**config.mk**
```make
export PLATFORM = ihp-sg13g2
export DESIGN_NAME = control_fsm_flat
export DESIGN_NICKNAME = d
export VERILOG_FILES = /design/src/rtl/control_fsm_pkg.sv /design/src/rtl/control_fsm_if.sv /design/src/rtl/control_fsm_inst_decode.sv /design/src/rtl/control_fsm.sv /design/src/flat_wrapper.sv
export SDC_FILE = /design/constraint.sdc
export NUM_CORES = 1
export LEC_CHECK = 0
export ABC_CLOCK_PERIOD_IN_PS = 900
export BUFFER_PORTS_ARGS = -buffer_cell sg13g2_buf_1
export CORE_AREA = 18 18 87 90
export DETAILED_ROUTE_END_ITERATION = 10
export DIE_AREA = 0 0 105 108
export GPL_TIMING_DRIVEN = 1
export PLACE_DENSITY_LB_ADDON = 0.2
export SYNTH_ARGS = -nofsm -noshare
export SYNTH_HDL_FRONTEND = slang
export SYNTH_SLANG_ARGS = --single-unit
```
**constraint.sdc**
```tcl
create_clock -name clk -period 0.9 [get_ports clk]
set_input_delay 0.045 -clock clk [delete_from_list [all_inputs] [get_ports clk]]
set_output_delay 0.045 -clock clk [all_outputs]
set_load 0.02 [all_outputs]
```
**src/rtl/control_fsm_pkg.sv**
```systemverilog
// Shared types and encodings for the 16-bit processor control unit:
// FSM states, instruction classes, opcode/ext fields and ALU operation codes.
package proc_ctrl_pkg;

    typedef enum logic [2:0] {
        S_FETCH,
        S_DECODE,
        S_EXEC,
        S_SHIFT,
        S_WB,
        S_MEMRD,
        S_LDWB,
        S_MEMWR
    } state_e;

    typedef enum logic [2:0] {
        ALU_R,
        ALU_I,
        SHIFT,
        LOAD,
        STOR,
        ILLEGAL
    } class_e;

    localparam logic [3:0] OP_RTYPE = 4'b0000;
    localparam logic [3:0] OP_SHIFT = 4'b1000;
    localparam logic [3:0] OP_MEM   = 4'b0100;

    // ALU selectors: the R-type ext code and the I-type op share these values
    localparam logic [3:0] SEL_AND = 4'b0001;
    localparam logic [3:0] SEL_OR  = 4'b0010;
    localparam logic [3:0] SEL_XOR = 4'b0011;
    localparam logic [3:0] SEL_ADD = 4'b0101;
    localparam logic [3:0] SEL_SUB = 4'b1001;
    localparam logic [3:0] SEL_CMP = 4'b1011;
    localparam logic [3:0] SEL_MOV = 4'b1101;

    localparam logic [3:0] EXT_LSH  = 4'b0100;
    localparam logic [3:0] EXT_LOAD = 4'b0000;
    localparam logic [3:0] EXT_STOR = 4'b0100;

    localparam logic [3:0] ALU_ADD = 4'b0000;
    localparam logic [3:0] ALU_SUB = 4'b0001;
    localparam logic [3:0] ALU_AND = 4'b0010;
    localparam logic [3:0] ALU_OR  = 4'b0011;
    localparam logic [3:0] ALU_XOR = 4'b0100;
    localparam logic [3:0] ALU_CMP = 4'b0101;
    localparam logic [3:0] ALU_MOV = 4'b0110;

    localparam logic [1:0] MUX4_SRC  = 2'b00;
    localparam logic [1:0] MUX4_SIGN = 2'b01;
    localparam logic [1:0] REGPC_SRC = 2'b00;

    typedef struct packed {
        logic [3:0] alu_control;
        logic       pc_reg_en;
        logic       src_reg_en;
        logic       dst_reg_en;
        logic       imm_reg_en;
        logic       result_reg_en;
        logic       sign_en;
        logic       reg_file_en;
        logic       pc_reg_mux_en;
        logic       shift_alu_mux_en;
        logic       reg_imm_mux_en;
        logic       ex_mem_result_en;
        logic       ir_s;
        logic [1:0] mux4_en;
        logic [1:0] regpc_cont;
        logic       mem_read;
        logic       mem_write;
        logic       inst_done;
        logic       illegal;
    } ctrl_t;

    function automatic logic is_alu_sel(input logic [3:0] sel);
        case (sel)
            SEL_AND, SEL_OR, SEL_XOR, SEL_ADD,
            SEL_SUB, SEL_CMP, SEL_MOV: return 1'b1;
            default:                   return 1'b0;
        endcase
    endfunction

    function automatic logic [3:0] alu_code(input logic [3:0] sel);
        case (sel)
            SEL_AND: return ALU_AND;
            SEL_OR:  return ALU_OR;
            SEL_XOR: return ALU_XOR;
            SEL_SUB: return ALU_SUB;
            SEL_CMP: return ALU_CMP;
            SEL_MOV: return ALU_MOV;
            default: return ALU_ADD;
        endcase
    endfunction

endpackage

```
**src/rtl/control_fsm_if.sv**
```systemverilog
// Instruction input and datapath control bundle between the control unit
// (master) and the datapath it steers (slave).
interface control_fsm_if;
    logic [15:0] instruction;
    logic [3:0]  aluControl;
    logic        pcRegEn;
    logic        srcRegEn;
    logic        dstRegEn;
    logic        immRegEn;
    logic        resultRegEn;
    logic        signEn;
    logic        regFileEn;
    logic        pcRegMuxEn;
    logic        shiftALUMuxEn;
    logic        regImmMuxEn;
    logic        exMemResultEn;
    logic        irS;
    logic [1:0]  mux4En;
    logic [1:0]  regpcCont;
    logic        memRead;
    logic        memWrite;
    logic        instDone;
    logic        illegal;

    modport master (
        input  instruction,
        output aluControl, pcRegEn, srcRegEn, dstRegEn, immRegEn, resultRegEn,
               signEn, regFileEn, pcRegMuxEn, shiftALUMuxEn, regImmMuxEn,
               exMemResultEn, irS, mux4En, regpcCont, memRead, memWrite,
               instDone, illegal
    );

    modport slave (
        output instruction,
        input  aluControl, pcRegEn, srcRegEn, dstRegEn, immRegEn, resultRegEn,
               signEn, regFileEn, pcRegMuxEn, shiftALUMuxEn, regImmMuxEn,
               exMemResultEn, irS, mux4En, regpcCont, memRead, memWrite,
               instDone, illegal
    );
endinterface

```
**src/rtl/control_fsm_inst_decode.sv**
```systemverilog
// Classifies the latched op/ext fields into an instruction class and derives
// the ALU operation, immediate-operand and compare flags.
module inst_decode
    import proc_ctrl_pkg::*;
(
    input  logic [3:0] i_op,
    input  logic [3:0] i_ext,
    output class_e     o_class,
    output logic [3:0] o_alu_control,
    output logic       o_is_imm,
    output logic       o_is_cmp
);

    always_comb begin
        // NOTE: every output gets a default before any branch so no latch is inferred.
        o_class       = ILLEGAL;
        o_alu_control = ALU_ADD;
        o_is_imm      = 1'b0;
        o_is_cmp      = 1'b0;

        if (i_op == OP_RTYPE) begin
            if (is_alu_sel(i_ext)) begin
                o_class       = ALU_R;
                o_alu_control = alu_code(i_ext);
                o_is_cmp      = (i_ext == SEL_CMP);
            end
        end else if (is_alu_sel(i_op)) begin
            o_class       = ALU_I;
            o_alu_control = alu_code(i_op);
            o_is_imm      = 1'b1;
            o_is_cmp      = (i_op == SEL_CMP);
        end else if (i_op == OP_SHIFT) begin
            if (i_ext == EXT_LSH) begin
                o_class = SHIFT;
            end else if (i_ext[3:1] == 3'b000) begin
                o_class  = SHIFT;
                o_is_imm = 1'b1;
            end
        end else if (i_op == OP_MEM) begin
            if (i_ext == EXT_LOAD) begin
                o_class = LOAD;
            end else if (i_ext == EXT_STOR) begin
                o_class = STOR;
            end
        end
    end

endmodule

```
**src/rtl/control_fsm.sv**
```systemverilog
// Multi-cycle Moore control unit: latches op/ext at the end of FETCH and
// steps FETCH/DECODE/EXEC|SHIFT|MEMRD|MEMWR/WB|LDWB, driving the datapath.
module control_fsm
    import proc_ctrl_pkg::*;
(
    input  logic          clk,
    input  logic          reset,
    control_fsm_if.master bus
);

    state_e     r_state;
    logic [3:0] r_op;
    logic [3:0] r_ext;

    class_e     w_class;
    logic [3:0] w_alu_control;
    logic       w_is_imm;
    logic       w_is_cmp;
    ctrl_t      w_ctrl;

    inst_decode u_inst_decode (
        .i_op          (r_op),
        .i_ext         (r_ext),
        .o_class       (w_class),
        .o_alu_control (w_alu_control),
        .o_is_imm      (w_is_imm),
        .o_is_cmp      (w_is_cmp)
    );

    // NOTE: sequential state uses non-blocking assignments so all registers update together.
    always_ff @(posedge clk or negedge reset) begin
        if (!reset) begin
            r_state <= S_FETCH;
            r_op    <= 4'b0000;
            r_ext   <= 4'b0000;
        end else begin
            case (r_state)
                S_FETCH: begin
                    r_op    <= bus.instruction[15:12];
                    r_ext   <= bus.instruction[7:4];
                    r_state <= S_DECODE;
                end
                S_DECODE: begin
                    case (w_class)
                        ALU_R, ALU_I: r_state <= S_EXEC;
                        SHIFT:        r_state <= S_SHIFT;
                        LOAD:         r_state <= S_MEMRD;
                        STOR:         r_state <= S_MEMWR;
                        default:      r_state <= S_FETCH;
                    endcase
                end
                S_EXEC:  r_state <= w_is_cmp ? S_FETCH : S_WB;
                S_SHIFT: r_state <= S_WB;
                S_MEMRD: r_state <= S_LDWB;
                default: r_state <= S_FETCH;
            endcase
        end
    end

    // NOTE: reset gates the decode so outputs drop the instant reset asserts,
    // even though FETCH (the reset state) normally drives memRead/pcRegEn.
    always_comb begin
        w_ctrl = '0;
        if (reset) begin
            if (r_state != S_FETCH) begin
                w_ctrl.alu_control = w_alu_control;
            end
            case (r_state)
                S_FETCH: begin
                    w_ctrl.mem_read  = 1'b1;
                    w_ctrl.pc_reg_en = 1'b1;
                end
                S_DECODE: begin
                    w_ctrl.src_reg_en = 1'b1;
                    w_ctrl.dst_reg_en = 1'b1;
                    w_ctrl.imm_reg_en = 1'b1;
                    w_ctrl.ir_s       = w_is_imm;
                    w_ctrl.sign_en    = w_is_imm;
                    w_ctrl.illegal    = (w_class == ILLEGAL);
                    w_ctrl.inst_done  = (w_class == ILLEGAL);
                end
                S_EXEC: begin
                    w_ctrl.result_reg_en = 1'b1;
                    w_ctrl.mux4_en       = (w_class == ALU_I) ? MUX4_SIGN : MUX4_SRC;
                    w_ctrl.inst_done     = w_is_cmp;
                end
                S_SHIFT: begin
                    w_ctrl.result_reg_en    = 1'b1;
                    w_ctrl.shift_alu_mux_en = 1'b1;
                    w_ctrl.reg_imm_mux_en   = w_is_imm;
                end
                S_WB: begin
                    w_ctrl.reg_file_en = 1'b1;
                    w_ctrl.inst_done   = 1'b1;
                end
                S_MEMRD: begin
                    w_ctrl.mem_read   = 1'b1;
                    w_ctrl.regpc_cont = REGPC_SRC;
                end
                S_LDWB: begin
                    w_ctrl.reg_file_en      = 1'b1;
                    w_ctrl.ex_mem_result_en = 1'b1;
                    w_ctrl.inst_done        = 1'b1;
                end
                S_MEMWR: begin
                    w_ctrl.mem_write  = 1'b1;
                    w_ctrl.regpc_cont = REGPC_SRC;
                    w_ctrl.inst_done  = 1'b1;
                end
                default: ;
            endcase
        end
    end

    assign bus.aluControl    = w_ctrl.alu_control;
    assign bus.pcRegEn       = w_ctrl.pc_reg_en;
    assign bus.srcRegEn      = w_ctrl.src_reg_en;
    assign bus.dstRegEn      = w_ctrl.dst_reg_en;
    assign bus.immRegEn      = w_ctrl.imm_reg_en;
    assign bus.resultRegEn   = w_ctrl.result_reg_en;
    assign bus.signEn        = w_ctrl.sign_en;
    assign bus.regFileEn     = w_ctrl.reg_file_en;
    assign bus.pcRegMuxEn    = w_ctrl.pc_reg_mux_en;
    assign bus.shiftALUMuxEn = w_ctrl.shift_alu_mux_en;
    assign bus.regImmMuxEn   = w_ctrl.reg_imm_mux_en;
    assign bus.exMemResultEn = w_ctrl.ex_mem_result_en;
    assign bus.irS           = w_ctrl.ir_s;
    assign bus.mux4En        = w_ctrl.mux4_en;
    assign bus.regpcCont     = w_ctrl.regpc_cont;
    assign bus.memRead       = w_ctrl.mem_read;
    assign bus.memWrite      = w_ctrl.mem_write;
    assign bus.instDone      = w_ctrl.inst_done;
    assign bus.illegal       = w_ctrl.illegal;

endmodule

```
**src/flat_wrapper.sv**
```systemverilog
// flat-port wrapper written by rule: the top's interface ports become plain ports
module control_fsm_flat import proc_ctrl_pkg::*;
  (clk, reset, bus_instruction, bus_aluControl, bus_pcRegEn, bus_srcRegEn, bus_dstRegEn, bus_immRegEn, bus_resultRegEn, bus_signEn, bus_regFileEn, bus_pcRegMuxEn, bus_shiftALUMuxEn, bus_regImmMuxEn, bus_exMemResultEn, bus_irS, bus_mux4En, bus_regpcCont, bus_memRead, bus_memWrite, bus_instDone, bus_illegal);
  control_fsm_if bus_i ();
  input  logic clk;
  input  logic reset;
  input wire logic [$bits(bus_i.instruction)-1:0] bus_instruction;
  output wire logic [$bits(bus_i.aluControl)-1:0] bus_aluControl;
  output wire logic [$bits(bus_i.pcRegEn)-1:0] bus_pcRegEn;
  output wire logic [$bits(bus_i.srcRegEn)-1:0] bus_srcRegEn;
  output wire logic [$bits(bus_i.dstRegEn)-1:0] bus_dstRegEn;
  output wire logic [$bits(bus_i.immRegEn)-1:0] bus_immRegEn;
  output wire logic [$bits(bus_i.resultRegEn)-1:0] bus_resultRegEn;
  output wire logic [$bits(bus_i.signEn)-1:0] bus_signEn;
  output wire logic [$bits(bus_i.regFileEn)-1:0] bus_regFileEn;
  output wire logic [$bits(bus_i.pcRegMuxEn)-1:0] bus_pcRegMuxEn;
  output wire logic [$bits(bus_i.shiftALUMuxEn)-1:0] bus_shiftALUMuxEn;
  output wire logic [$bits(bus_i.regImmMuxEn)-1:0] bus_regImmMuxEn;
  output wire logic [$bits(bus_i.exMemResultEn)-1:0] bus_exMemResultEn;
  output wire logic [$bits(bus_i.irS)-1:0] bus_irS;
  output wire logic [$bits(bus_i.mux4En)-1:0] bus_mux4En;
  output wire logic [$bits(bus_i.regpcCont)-1:0] bus_regpcCont;
  output wire logic [$bits(bus_i.memRead)-1:0] bus_memRead;
  output wire logic [$bits(bus_i.memWrite)-1:0] bus_memWrite;
  output wire logic [$bits(bus_i.instDone)-1:0] bus_instDone;
  output wire logic [$bits(bus_i.illegal)-1:0] bus_illegal;
  assign bus_i.instruction = bus_instruction;
  assign bus_aluControl = bus_i.aluControl;
  assign bus_pcRegEn = bus_i.pcRegEn;
  assign bus_srcRegEn = bus_i.srcRegEn;
  assign bus_dstRegEn = bus_i.dstRegEn;
  assign bus_immRegEn = bus_i.immRegEn;
  assign bus_resultRegEn = bus_i.resultRegEn;
  assign bus_signEn = bus_i.signEn;
  assign bus_regFileEn = bus_i.regFileEn;
  assign bus_pcRegMuxEn = bus_i.pcRegMuxEn;
  assign bus_shiftALUMuxEn = bus_i.shiftALUMuxEn;
  assign bus_regImmMuxEn = bus_i.regImmMuxEn;
  assign bus_exMemResultEn = bus_i.exMemResultEn;
  assign bus_irS = bus_i.irS;
  assign bus_mux4En = bus_i.mux4En;
  assign bus_regpcCont = bus_i.regpcCont;
  assign bus_memRead = bus_i.memRead;
  assign bus_memWrite = bus_i.memWrite;
  assign bus_instDone = bus_i.instDone;
  assign bus_illegal = bus_i.illegal;
  control_fsm u_core (.clk(clk), .reset(reset), .bus(bus_i));
endmodule
```
# --- Word level (Yosys, flattened, before mapping) ---
# Cells that the tools add are included.
word_totals:
  register_bits: 11
  input_bits: 18
  output_inout_bits: 24
  word_cells: 90
op_classes:
  n_eq_ne: 29
  mux: 45
  n_reduce_logical: 13
op_table:
  columns: ["op", "count"]
  rows:
  - ["3-bit two-way mux", 12]
  - ["3-bit case mux with 6 select lines", 2]
  - ["4-bit == test (second input constant)", 7]
  - ["1-bit two-way mux", 22]
  - ["3-bit == test (second input constant)", 6]
  - ["4-bit by 2-bit == test with 1-bit output (second input constant)", 4]
  - ["4-bit by 3-bit == test with 1-bit output (second input constant)", 4]
  - ["3-bit case mux with 5 select lines", 1]
  - ["7-bit OR reduction", 2]
  - ["3-bit by 2-bit == test with 1-bit output (second input constant)", 4]
  - ["12-bit two-way mux", 1]
  - ["3-bit case mux with 4 select lines", 1]
  - ["11-bit two-way mux", 1]
  - ["3-bit logical NOT", 3]
  - ["4-bit by 1-bit == test with 1-bit output (second input constant)", 2]
  - ["4-bit logical NOT", 2]
  - ["4-bit two-way mux", 2]
  - ["2-bit OR reduction", 4]
  - ["3-bit by 1-bit == test with 1-bit output (second input constant)", 2]
  - ["2-bit two-way mux", 2]
  - ["1-bit case mux with 3 select lines", 1]
  - ["3-bit nonzero test", 1]
  - ["3-bit OR reduction", 1]

# --- Logic depth before layout (Yosys ltp) ---
# Gate-level depths: netlist (run 1).
logic_depth:
  ltp_word: 11
  mapped_depth: 6
  depth_no_buf: 5

# --- Cells and area by module ---
# Synthesis (run 1) repeated with hierarchy kept, for this count alone.
hier_totals:
  hier_cells: 133
  hier_area_um2: 1901.3
by_module_without_submodules:
  columns: ["module", "n_inst", "cells_each", "area_per_inst_um2"]
  rows:
  - ["control_fsm", 1, 75, 1273.7]
  - ["inst_decode", 1, 58, 627.7]

# --- Worst setup path after synthesis (run 1) ---
# OpenSTA, ideal clock, no wires.
synth_path:
  path_type: "reg2out"
  start: "register u_core.r_state[2]"
  end: "output port bus_signEn"
  arrival_ns: 0.999
  setup_slack_ns: -0.144
  stages_incl_launch_ff: 5
  n_path_buf: 1
  cell_sequence: "dfrbpq_1 -> nand2b_1 -> nor2_1 -> nor2b_1 -> buf_1"
synth_via:
  elab_chain_len: 3
synth_lines:
  columns: ["element", "line", "text"]
  rows:
  - ["start, declared", "control_fsm.sv:11", "state_e r_state;"]
  - ["start signal, assigned", "control_fsm.sv:52", "S_EXEC: r_state <= w_is_cmp ? S_FETCH : S_WB;"]
  - ["3-bit by 1-bit == test with 1-bit output", "control_fsm.sv:68", "case (r_state)"]
  - ["1-bit two-way mux", "control_fsm.sv:68", null]
  - ["11-bit two-way mux", "control_fsm.sv:64", "if (reset) begin"]
  - ["end, declared", "flat_wrapper.sv:14", "output wire logic [$bits(bus_i.signEn)-1:0] bus_signEn;"]
# Every way passes these cells.

# --- Worst setup path after layout (run 1) ---
layout_path:
  start: "register u_core.r_op[3]"
  end: "output port bus_aluControl[2]"
layout_via:
  elab_chain_len: 8
  elab_cells_between_ends: 16
  classes_between: "eq/ne (7); mux (7); reduce/logical (2)"
layout_lines:
  columns: ["element", "line", "text"]
  rows:
  - ["start, declared", "control_fsm.sv:12", "logic [3:0] r_op;"]
  - ["start signal, assigned", "control_fsm.sv:39", "r_op <= bus.instruction[15:12];"]
  - ["4-bit == test, or another cell as far along", "control_fsm_pkg.sv:77, control_fsm_pkg.sv:85", null]
  - ["7-bit OR reduction", "control_fsm_pkg.sv:77", "case (sel)"]
  - ["1-bit two-way mux", "control_fsm_pkg.sv:77", null]
  - ["1-bit two-way mux", "control_fsm_inst_decode.sv:21", "if (i_op == OP_RTYPE) begin"]
  - ["3-bit two-way mux", "control_fsm_inst_decode.sv:27", "end else if (is_alu_sel(i_op)) begin"]
  - ["4-bit two-way mux (*)", "control_fsm_inst_decode.sv:21", null]
  - ["4-bit two-way mux (*)", "control_fsm.sv:65", "if (r_state != S_FETCH) begin"]
  - ["11-bit two-way mux (*)", "control_fsm.sv:64", null]
  - ["end, declared", "flat_wrapper.sv:8", "output wire logic [$bits(bus_i.aluControl)-1:0] bus_aluControl;"]
# Every way passes the cells marked *; elsewhere a longest branch is shown, timed or not. The select of a mux whose other input is x is not followed.

==> results.yml, run 1 <==
outcome:
  outcome: "complete, but fails checks"
  failed_checks: "negative setup slack"
layout:
  antenna-diode-count: 0
  syn2layout_area_growth_pct: 53.9
  layout.nets: 220
  n_fill_cell: 304
  layout.core_utilization_pct: 52.4
  layout-drive-gt1-share_pct: 30.8
clock_tree:
  ctsHoldBuffers: 0
  clkSlewWorstSetupHoldPaths_ns: 0.08
  clock-root-buffer: "sg13g2_buf_2"
  tritoncts_num_sinks: 11
  clock_tree.buffer_depth: 2
  clk-insertion-delay-late_ns: 0.17
  cts_tree: "done"
  ctsHtreeMaxLevel: 1
  tritoncts.num_buffers: 3
logic_synthesis:
  ys_types: 28
  post-synth-top-area-cell: "sg13g2_dfrbpq_1"
  synth.avg_cell_area_um2: 13.3
  synthDominantCellAreaShare_pct: 33.9
  synth_top_cells_by_area: "sg13g2_dfrbpq_1, sg13g2_o21ai_1, sg13g2_a21oi_1"
  synth_top_cells_by_count: "sg13g2_o21ai_1, sg13g2_nor2_1, sg13g2_dfrbpq_1, sg13g2_a21oi_1, sg13g2_nand2_1"
  ys_warn_count: 1
  post_synth_instance_area_um2: 1590
  synth_seq_area_share_pct: 33.9
  synthMostInstantiatedCell: "sg13g2_o21ai_1"
  synth-seq-cells: 11
  synth_ff_type: "sg13g2_dfrbpq_1"
  synthesis.instances: 120
routing:
  detailroute.wirelength.metal3_um: 1830
  routed_via_density: 5.15
  topRoutingLayerUsed: "Metal4"
  routed_wirelength_um: 4220
  drc_errors: 0
  drtIter0Drc: 65
  ant_nets: 0
  num_vias: 1035
  drt_pre_antenna_iters: 4
  metal4_length_um: 60
  wl_per_cell_um: 21.0
  wl_metal2_um: 2330
floorplanning:
  design.die.area_um2: 11300
  nWellTaps: 0
  num_io_pins: 42
  initial_core_utilization_pct: 34.1
  num_rows: 18
  placeableCoreArea_um2: 4670
  die-height_um: 108
  die_x_um: 105
place:
  pre_cts_ws_ns: -0.0657
  place.detailed.hpwl_um: 3230
  routabilityCongestion: 0.536
  port_buffers: 28
setup_path:
  worst-endpoint-arrival_ns: 1.07
  worstSetupEndpointType: "primary output"
  cp-startpoint: "u_core.r_op[3]"
  crit_end: "bus_aluControl[2]"
  crit_type: "flop to primary output"
  path_max_fanout: 4
  r2r_cells: 9
  worst_r2r_startpoint: "u_core.r_ext[2]"
  r2r_slack_ns: -0.21
  reg2reg_to: "u_core.r_state[1]"
  startpoint_type_of_the_worst_setup_path: "flop"
  critical_path_required_ns: 0.85
pwr:
  power.leakage_nw: 151
  powerDensity_nw_per_um2: 1630
  ir_drop_mv: 21.1
sta:
  final_hold_viol_count: 0
  clock.fmax_mhz: 894
  timing.final.setup_violations: 12
  layout_worst_path_cycle_share_pct: 124
  layout_setup_ws_ns: -0.218
  fanout_violations: 0
  clock-skew-final_ns: 0.00639
  maxSlewViolCount: 0
  timing.slew.headroom_pct: 93.5
  max_slew.worst_pin.slew_ns: 0.162
  rsz0062_at_grt: "yes"
  timing.final.crit_period_ns: 1.12
global_route:
  initial_antenna_violation_count: 0
  first_global_vias: 1096
  pin_count_of_the_biggest_net_entering_global_routing: 9
  grt_first_pass_wirelength_um: 6760
  grt_ovf: 0
  gr-usage-all-layers_pct: 5.27
min_path:
  hp-class: "primary input to flop"
flow_run:
  max_cap_viols: 0
-- through the flow --
| step | cells | cell area [um^2] | hold WS (ns) | TNS (ns) | total power [mW] |
|---|---|---|---|---|---|
| detailed placement | 187 | 2050 | 0.207 | -0.255 | 3.01 |
| finish | 201 | 2450 | 0.0311 | -1.98 | 3.98 |
| floorplan | 124 | 1630 | 0.141 | -0.0184 | 2.39 |
| global route | 201 | 2450 | 0.0202 | -3.32 | 4.27 |
| global placement | 187 | 2050 | 0.203 | -0.301 | 3.00 |
| CTS | 201 | 2310 | 0.0189 | -1.99 | 3.61 |
-- layout by cell type, fill, tap and decap left out, types with 4 or more instances in the layout --
| cell type | Yosys | layout |
|---|---|---|
| sg13g2_o21ai_1 | 13 | 13 |
| sg13g2_mux2_1 | 4 | 4 |
| sg13g2_buf_2 | 1 | 22 |
| sg13g2_nand2b_1 | 9 | 8 |
| sg13g2_tielo | 1 | 5 |
| sg13g2_nor2_1 | 12 | 10 |
| sg13g2_a21oi_1 | 10 | 7 |
| sg13g2_dfrbpq_2 | 0 | 11 |
| sg13g2_inv_1 | 6 | 7 |
| sg13g2_nor3_1 | 5 | 4 |
| sg13g2_buf_8 | 2 | 10 |
| sg13g2_buf_1 | 8 | 56 |
| sg13g2_nand2_1 | 10 | 10 |
-- cells by family after synthesis --
family / Yosys count / synth area share [%]
AOI/OAI and AO/OA: 27 / 16.2
xor gates and xnor gates: 2 / 1.82
buffers and inverters: 19 / 11.1
DFF: 11 / 33.9
muxes: 4 / 4.56
other: 1 / 0.456
and+or+nand+nor: 56 / 32.0
-- layer usage --
layer	global-route usage, %	vias to the layer above
Metal5	0	-
Metal3	8.01	13
Metal4	0	0
Metal1	-	558
Metal2	13.7	464
-- how the worst min path moves through the flow --
stage	from	to	slack, ns	cells past startpoint
5_1_grt	bus_instruction[13]	u_core.r_op[1]	0.02	3
3_3_place_gp	bus_instruction[5]	u_core.r_ext[1]	0.20	3
2_1_floorplan	reset	u_core.r_ext[0]	0.14	0
3_5_place_dp	bus_instruction[13]	u_core.r_op[1]	0.21	3
6_report	bus_instruction[5]	u_core.r_ext[1]	0.03	3
4_1_cts	bus_instruction[13]	u_core.r_op[1]	0.02	3
-- flip-flops by register name, summed over array words and instances, names as in the netlist --
register / flops
u_core.r_op: 4
u_core.r_state: 3
u_core.r_ext: 4
-- report_power, final --
part	internal [mW]	total [mW]	switching, mW
Combinational	1.42	2.56	1.14
Clock	0.0704	0.185	0.115
Sequential	1.04	1.23	0.195
-- worst max-delay path: stages (launching register included) --
cell and delay (ns):
sg13g2_dfrbpq_2 0.21, sg13g2_or2_2 0.16, sg13g2_nor4_2 0.15, sg13g2_o21ai_1 0.10, sg13g2_o21ai_1 0.05, sg13g2_nor2b_2 0.14, sg13g2_buf_8 0.08
-- area by class of cell --
class	instances	area, um^2	area share (%)
Multi-Input combinational cell	89	929	37.9
Timing Repair Buffer	86	860	35.1
Sequential cell	11	559	22.8
Tie cell	5	36.3	1.48
Inverter	6	32.7	1.33
Clock buffer	3	27.2	1.11
Clock inverter	1	5.44	0.222
-- repair_timing --
| action | 4_1_cts | 5_1_grt |
|---|---|---|
| gates resized for setup | 38 | 21 |
| setup endpoints to repair | 13 | 28 |
| setup buffers | 10 | 1 |
| pin swaps | 8 | 7 |
Power figures use the tool's default switching activity.
==> run 2: changes to the inputs <==
--- a/config.mk
+++ b/config.mk
@@ -6,10 +6,10 @@
 export NUM_CORES = 1
 export LEC_CHECK = 0
 export ABC_CLOCK_PERIOD_IN_PS = 900
-export BUFFER_PORTS_ARGS = -buffer_cell sg13g2_buf_1
 export CORE_AREA = 18 18 87 90
 export DETAILED_ROUTE_END_ITERATION = 10
 export DIE_AREA = 0 0 105 108
+export DONT_BUFFER_PORTS = 1
 export GPL_TIMING_DRIVEN = 1
 export PLACE_DENSITY_LB_ADDON = 0.2
 export SYNTH_ARGS = -nofsm -noshare
==> run 2 against run 1 <==
Via count is 2.3% lower. The flow still finishes with violations (negative setup slack). First-iteration DRC count grew 15%. Critical path type unchanged. Non-clock buffer count down 18. Global-route usage down 0.32 points.
==> results.yml, run 2 (synthesized netlist as in run 1, its figures left out) <==
outcome:
  outcome: "complete, but fails checks"
  failed_checks: "negative setup slack"
floorplanning:
  num_io_pins: 42
  initial_core_utilization_pct: 34.1
  nWellTaps: 0
  design.die.area_um2: 11300
  die_x_um: 105
  placeableCoreArea_um2: 4670
  die-height_um: 108
  num_rows: 18
layout:
  post_layout_nonfiller_instances: 183
  layout.nets: 202
  layout.core_utilization_pct: 50.9
  layout.cell_area.non_filler_um2: 2380
  layout-drive-gt1-share_pct: 35.0
  layout_commonest_cell: "sg13g2_buf_1"
  antenna-diode-count: 0
  syn2layout_area_growth_pct: 49.4
  largest_registers: "u_core.r_ext (4), u_core.r_op (4), u_core.r_state (3)"
  layout_common_cells: "sg13g2_buf_1, sg13g2_buf_2, sg13g2_o21ai_1"
sta:
  timing.slew.headroom_pct: 90.2
  clock-skew-final_ns: 0.00285
  layout_setup_ws_ns: -0.205
  layout_worst_path_cycle_share_pct: 123
  rsz0062_at_grt: "yes"
  worst_hold_slack_ns: 0.0152
  clock.fmax_mhz: 905
  timing.final.crit_period_ns: 1.10
  final_hold_viol_count: 0
  timing.setup.tns_ns: -1.64
  timing.final.setup_violations: 13
  max_slew.worst_pin.slew_ns: 0.245
  maxSlewViolCount: 0
  fanout_violations: 0
clock_tree:
  tritoncts_num_sinks: 11
  ctsHtreeMaxLevel: 1
  clkSlewWorstSetupHoldPaths_ns: 0.08
  cts_tree: "done"
  tritoncts.num_buffers: 3
  clk-insertion-delay-late_ns: 0.17
  clock_tree.buffer_depth: 2
  clock-root-buffer: "sg13g2_buf_2"
setup_path:
  path_max_fanout: 4
  crit_type: "flop to primary output"
  worstSetupEndpointType: "primary output"
  startpoint_type_of_the_worst_setup_path: "flop"
  critical_path_required_ns: 0.85
  worst-endpoint-arrival_ns: 1.06
place:
  place.detailed.hpwl_um: 2850
  routabilityCongestion: 0.509
  pre_cts_ws_ns: -0.0457
  port_buffers: 0
  placed_instances: 155
  placedInstanceArea_um2: 1860
global_route:
  initial_antenna_violation_count: 0
  grt_ovf: 0
  first_global_vias: 1018
  pin_count_of_the_biggest_net_entering_global_routing: 12
  grt_first_pass_wirelength_um: 6200
  gr-usage-all-layers_pct: 4.95
routing:
  drc_errors: 0
  drtIter0Drc: 75
  routed_via_density: 5.52
  num_vias: 1011
  ant_nets: 0
  drt_pre_antenna_iters: 4
  routed_wirelength_um: 4160
  wl_per_cell_um: 22.7
min_path:
  hp-class: "primary input to flop"
pwr:
  power.leakage_nw: 160
  ir_drop_mv: 12.2
  powerDensity_nw_per_um2: 1600
  p_total_mw: 3.80
flow_run:
  max_cap_viols: 0
## run 2: per-layer routing
metal / wire length (um) / vias up / track usage, %
Metal5: 0 / - / 0
Metal4: 218 / 0 / 0.535
Metal3: 1810 / 35 / 7.78
Metal2: 2120 / 450 / 12.0
Metal1: - / 526 / -
## run 2: area by class of cell
cell class / count / area [um^2]
Clock buffer: 3 / 27.2
Clock inverter: 1 / 5.44
Fill cell: 284 / 2290
Inverter: 6 / 34.5
Multi-Input combinational cell: 89 / 963
Sequential cell: 11 / 557
Tie cell: 5 / 36.3
Timing Repair Buffer: 68 / 753
## run 2: where the power goes
part	total, mW	switching (mW)	internal [mW]
logic	2.39	1.12	1.28
registers	1.22	0.187	1.03
clock network	0.189	0.118	0.0705
total	3.80	1.42	2.38
## run 2: worst paths after layout
kind	cells past startpoint	start	end	slack (ns)
max	6	u_core.r_op[2]	bus_aluControl[2]	-0.20
min reg2reg	2	u_core.r_state[0]	u_core.r_state[1]	0.35
max reg2reg	6	u_core.r_op[1]	u_core.r_state[2]	-0.03
min	1	bus_instruction[15]	u_core.r_op[3]	0.02
min in group asynchronous	1	reset	u_core.r_state[1]	0.44
max in group asynchronous	2	reset	u_core.r_ext[2]	0.14
## run 2: worst max-delay path: stages (launching register included)
cell             delay (ns)
sg13g2_dfrbpq_2        0.21
sg13g2_or2_1           0.16
sg13g2_nor4_2          0.16
sg13g2_o21ai_1         0.09
sg13g2_o21ai_1         0.05
sg13g2_nor2b_1         0.11
sg13g2_buf_2           0.11
## run 2: timing repair
item                       CTS  global route
pin swaps                    5             8
setup buffers                8             8
setup endpoints to repair   15            29
hold endpoints to repair    18             0
resized for setup           18            33
hold buffers                 8             0
==> run 3: changes to the inputs <==
--- a/config.mk
+++ b/config.mk
@@ -5,7 +5,7 @@
 export SDC_FILE = /design/constraint.sdc
 export NUM_CORES = 1
 export LEC_CHECK = 0
-export ABC_CLOCK_PERIOD_IN_PS = 900
+export ABC_CLOCK_PERIOD_IN_PS = 1000
 export CORE_AREA = 18 18 87 90
 export DETAILED_ROUTE_END_ITERATION = 10
 export DIE_AREA = 0 0 105 108
==> constraint.sdc (replaced) <==
create_clock -name clk -period 1 [get_ports clk]
set_input_delay 0.05 -clock clk [delete_from_list [all_inputs] [get_ports clk]]
set_output_delay 0.05 -clock clk [all_outputs]
set_load 0.02 [all_outputs]
==> run 3 against run 2 <==
The flow still finishes with violations (negative setup slack). Register-to-register slack better by 0.10 ns. Global-route usage down 0.19 points. Die area unchanged. Combinational power fell by 27%. Non-clock buffer count shrank 16. Critical path depth stayed put. Critical endpoint unchanged. Highest routed layer unchanged. Largest power group unchanged.
==> results.yml, run 3 (synthesized netlist as in run 1, its figures left out) <==
layout:
  post_layout_nonfiller_instances: 167
  layout.nets: 186
  layout-drive-gt1-share_pct: 32.9
  n_fill_cell: 295
  largest_registers: "u_core.r_ext (4), u_core.r_op (4), u_core.r_state (3)"
  layout_common_cells: "sg13g2_buf_1, sg13g2_buf_2, sg13g2_o21ai_1"
  layout_commonest_cell: "sg13g2_buf_1"
  antenna-diode-count: 0
  syn2layout_area_growth_pct: 35.7
min_path:
  hp-class: "primary input to primary output"
sta:
  timing.final.crit_period_ns: 1.10
  timing.slew.headroom_pct: 90.6
  final_hold_viol_count: 0
  maxSlewViolCount: 0
  timing.final.setup_violations: 8
  layout_setup_ws_ns: -0.101
  rsz0062_at_grt: "yes"
  clock.fmax_mhz: 908
  layout_worst_path_cycle_share_pct: 110
  fanout_violations: 0
  max_slew.worst_pin.slew_ns: 0.237
  timing.setup.tns_ns: -0.553
  clock-skew-final_ns: 0.00201
floorplanning:
  design.die.area_um2: 11300
  die-height_um: 108
  nWellTaps: 0
  placeableCoreArea_um2: 4670
  initial_core_utilization_pct: 34.1
  num_io_pins: 42
  die_x_um: 105
  num_rows: 18
routing:
  num_vias: 950
  routed_via_density: 5.69
  drc_errors: 0
  routed_wirelength_um: 3740
  ant_nets: 0
  wl_per_cell_um: 22.4
  drt_pre_antenna_iters: 4
  drtIter0Drc: 41
setup_path:
  r2r_slack_ns: 0.07
  timing.critical_path.slowest_stage_cell: "sg13g2_dfrbpq_2"
  slowest_delay_ns: 0.22
  path_max_fanout: 5
  worst-endpoint-arrival_ns: 1.05
  critical-path-top-delay-family: "simple AND/OR/NAND/NOR gates"
  startpoint_type_of_the_worst_setup_path: "flop"
  cp_cell_sequence: "or2_2 -> nor3_2 -> a22oi_1 -> o21ai_1 -> nor2b_1 -> buf_2"
  critical_path_required_ns: 0.95
  crit_type: "flop to primary output"
  worstPathBufferInverterCount: 1
  worstSetupEndpointType: "primary output"
place:
  place.detailed.hpwl_um: 2750
  port_buffers: 0
  placed_instances: 137
  routabilityCongestion: 0.508
global_route:
  initial_antenna_violation_count: 0
  grt_first_pass_wirelength_um: 6040
  first_global_vias: 975
  gr-usage-all-layers_pct: 4.76
  pin_count_of_the_biggest_net_entering_global_routing: 12
  grt_ovf: 0
clock_tree:
  clk-insertion-delay-late_ns: 0.17
  clock-root-buffer: "sg13g2_buf_2"
  clock_tree.buffer_depth: 2
  clkSlewWorstSetupHoldPaths_ns: 0.07
  tritoncts.num_buffers: 3
  ctsHtreeMaxLevel: 1
  tritoncts_num_sinks: 11
  cts_tree: "done"
pwr:
  powerDensity_nw_per_um2: 1410
  ir_drop_mv: 11.4
  power.leakage_nw: 169
  p_total_mw: 3.04
flow_run:
  max_cap_viols: 0
outcome:
  outcome: "complete, but fails checks"
  failed_checks: "negative setup slack"
## run 3: cell count changes in the layout (fill, tap and decap cells not counted), moves of 2 or more
cell / before / now
sg13g2_a21oi_1: 7 / 3
sg13g2_a21oi_2: 3 / 7
sg13g2_buf_1: 39 / 26
sg13g2_buf_8: 7 / 3
sg13g2_nand2_1: 4 / 8
sg13g2_nand2_2: 6 / 2
sg13g2_nand2b_1: 6 / 8
sg13g2_nand2b_2: 3 / 1
sg13g2_nor2_1: 7 / 10
sg13g2_nor2_2: 6 / 3
## run 3: power by group
| group | switching, mW | total, mW | internal [mW] |
|---|---|---|---|
| clock | 0.104 | 0.167 | 0.0633 |
| sequential | 0.193 | 1.13 | 0.936 |
| combinational | 0.896 | 1.75 | 0.852 |
| total | 1.19 | 3.04 | 1.85 |
## run 3: layout make-up
type / count / area, um^2 / area share [%]
clock buffer: 3 / 27.2 / 1.26
clock inverter: 1 / 5.44 / 0.252
inverter: 6 / 34.5 / 1.60
multi-input combinational: 89 / 953 / 44.1
sequential: 11 / 559 / 25.9
tie: 5 / 36.3 / 1.68
timing repair buffer: 52 / 544 / 25.2
## run 3: worst reg2reg max path, stage delays in order, from the launching register on
cell and delay (ns):
sg13g2_dfrbpq_2 0.21, sg13g2_buf_4 0.08, sg13g2_nor4_2 0.13, sg13g2_and3_1 0.17, sg13g2_buf_2 0.10, sg13g2_a21oi_2 0.06, sg13g2_a21oi_2 0.07
## run 3: per-stage QoR
stage / cell area, um^2 / worst slack (ns) / util (%) / hold slack, ns
2_1_floorplan: 1630 / 0.0597 / - / 0.146
3_3_place_gp: 1700 / 0.0439 / 36.3 / 0.148
3_5_place_dp: 1700 / 0.0467 / 36.3 / 0.150
4_1_cts: 2010 / -0.109 / 43.0 / 0.195
5_1_grt: 2160 / -0.187 / 46.2 / 0.204
6_report: 2160 / -0.101 / 46.2 / 0.196
## run 3: routing by layer
layer,global-route usage (%),vias up,wire length [um]
Metal3,8.01,24,1830
Metal4,0,0,115
Metal5,0,-,0
Metal2,11.3,433,1790
Metal1,-,493,-
## run 3: what timing repair did
item / in CTS / in global routing
hold endpoints to repair: 19 / 0
gates resized for setup: 24 / 16
pin swaps: 10 / 11
hold buffers: 9 / 0
cloned: 0 / 0
endpoints found under the setup margin: 13 / 16
setup buffers: 6 / 10
## run 3: worst paths after layout
path,from,end,cells after the start
worst max-delay path,u_core.r_op[0],bus_aluControl[2],6
worst min-delay path,reset,bus_pcRegEn,1
worst max register to register,u_core.r_op[1],u_core.r_state[1],6
worst min register to register,u_core.r_state[0],u_core.r_state[0],1
max in group asynchronous,reset,u_core.r_op[3],2
min in group asynchronous,reset,u_core.r_state[0],1
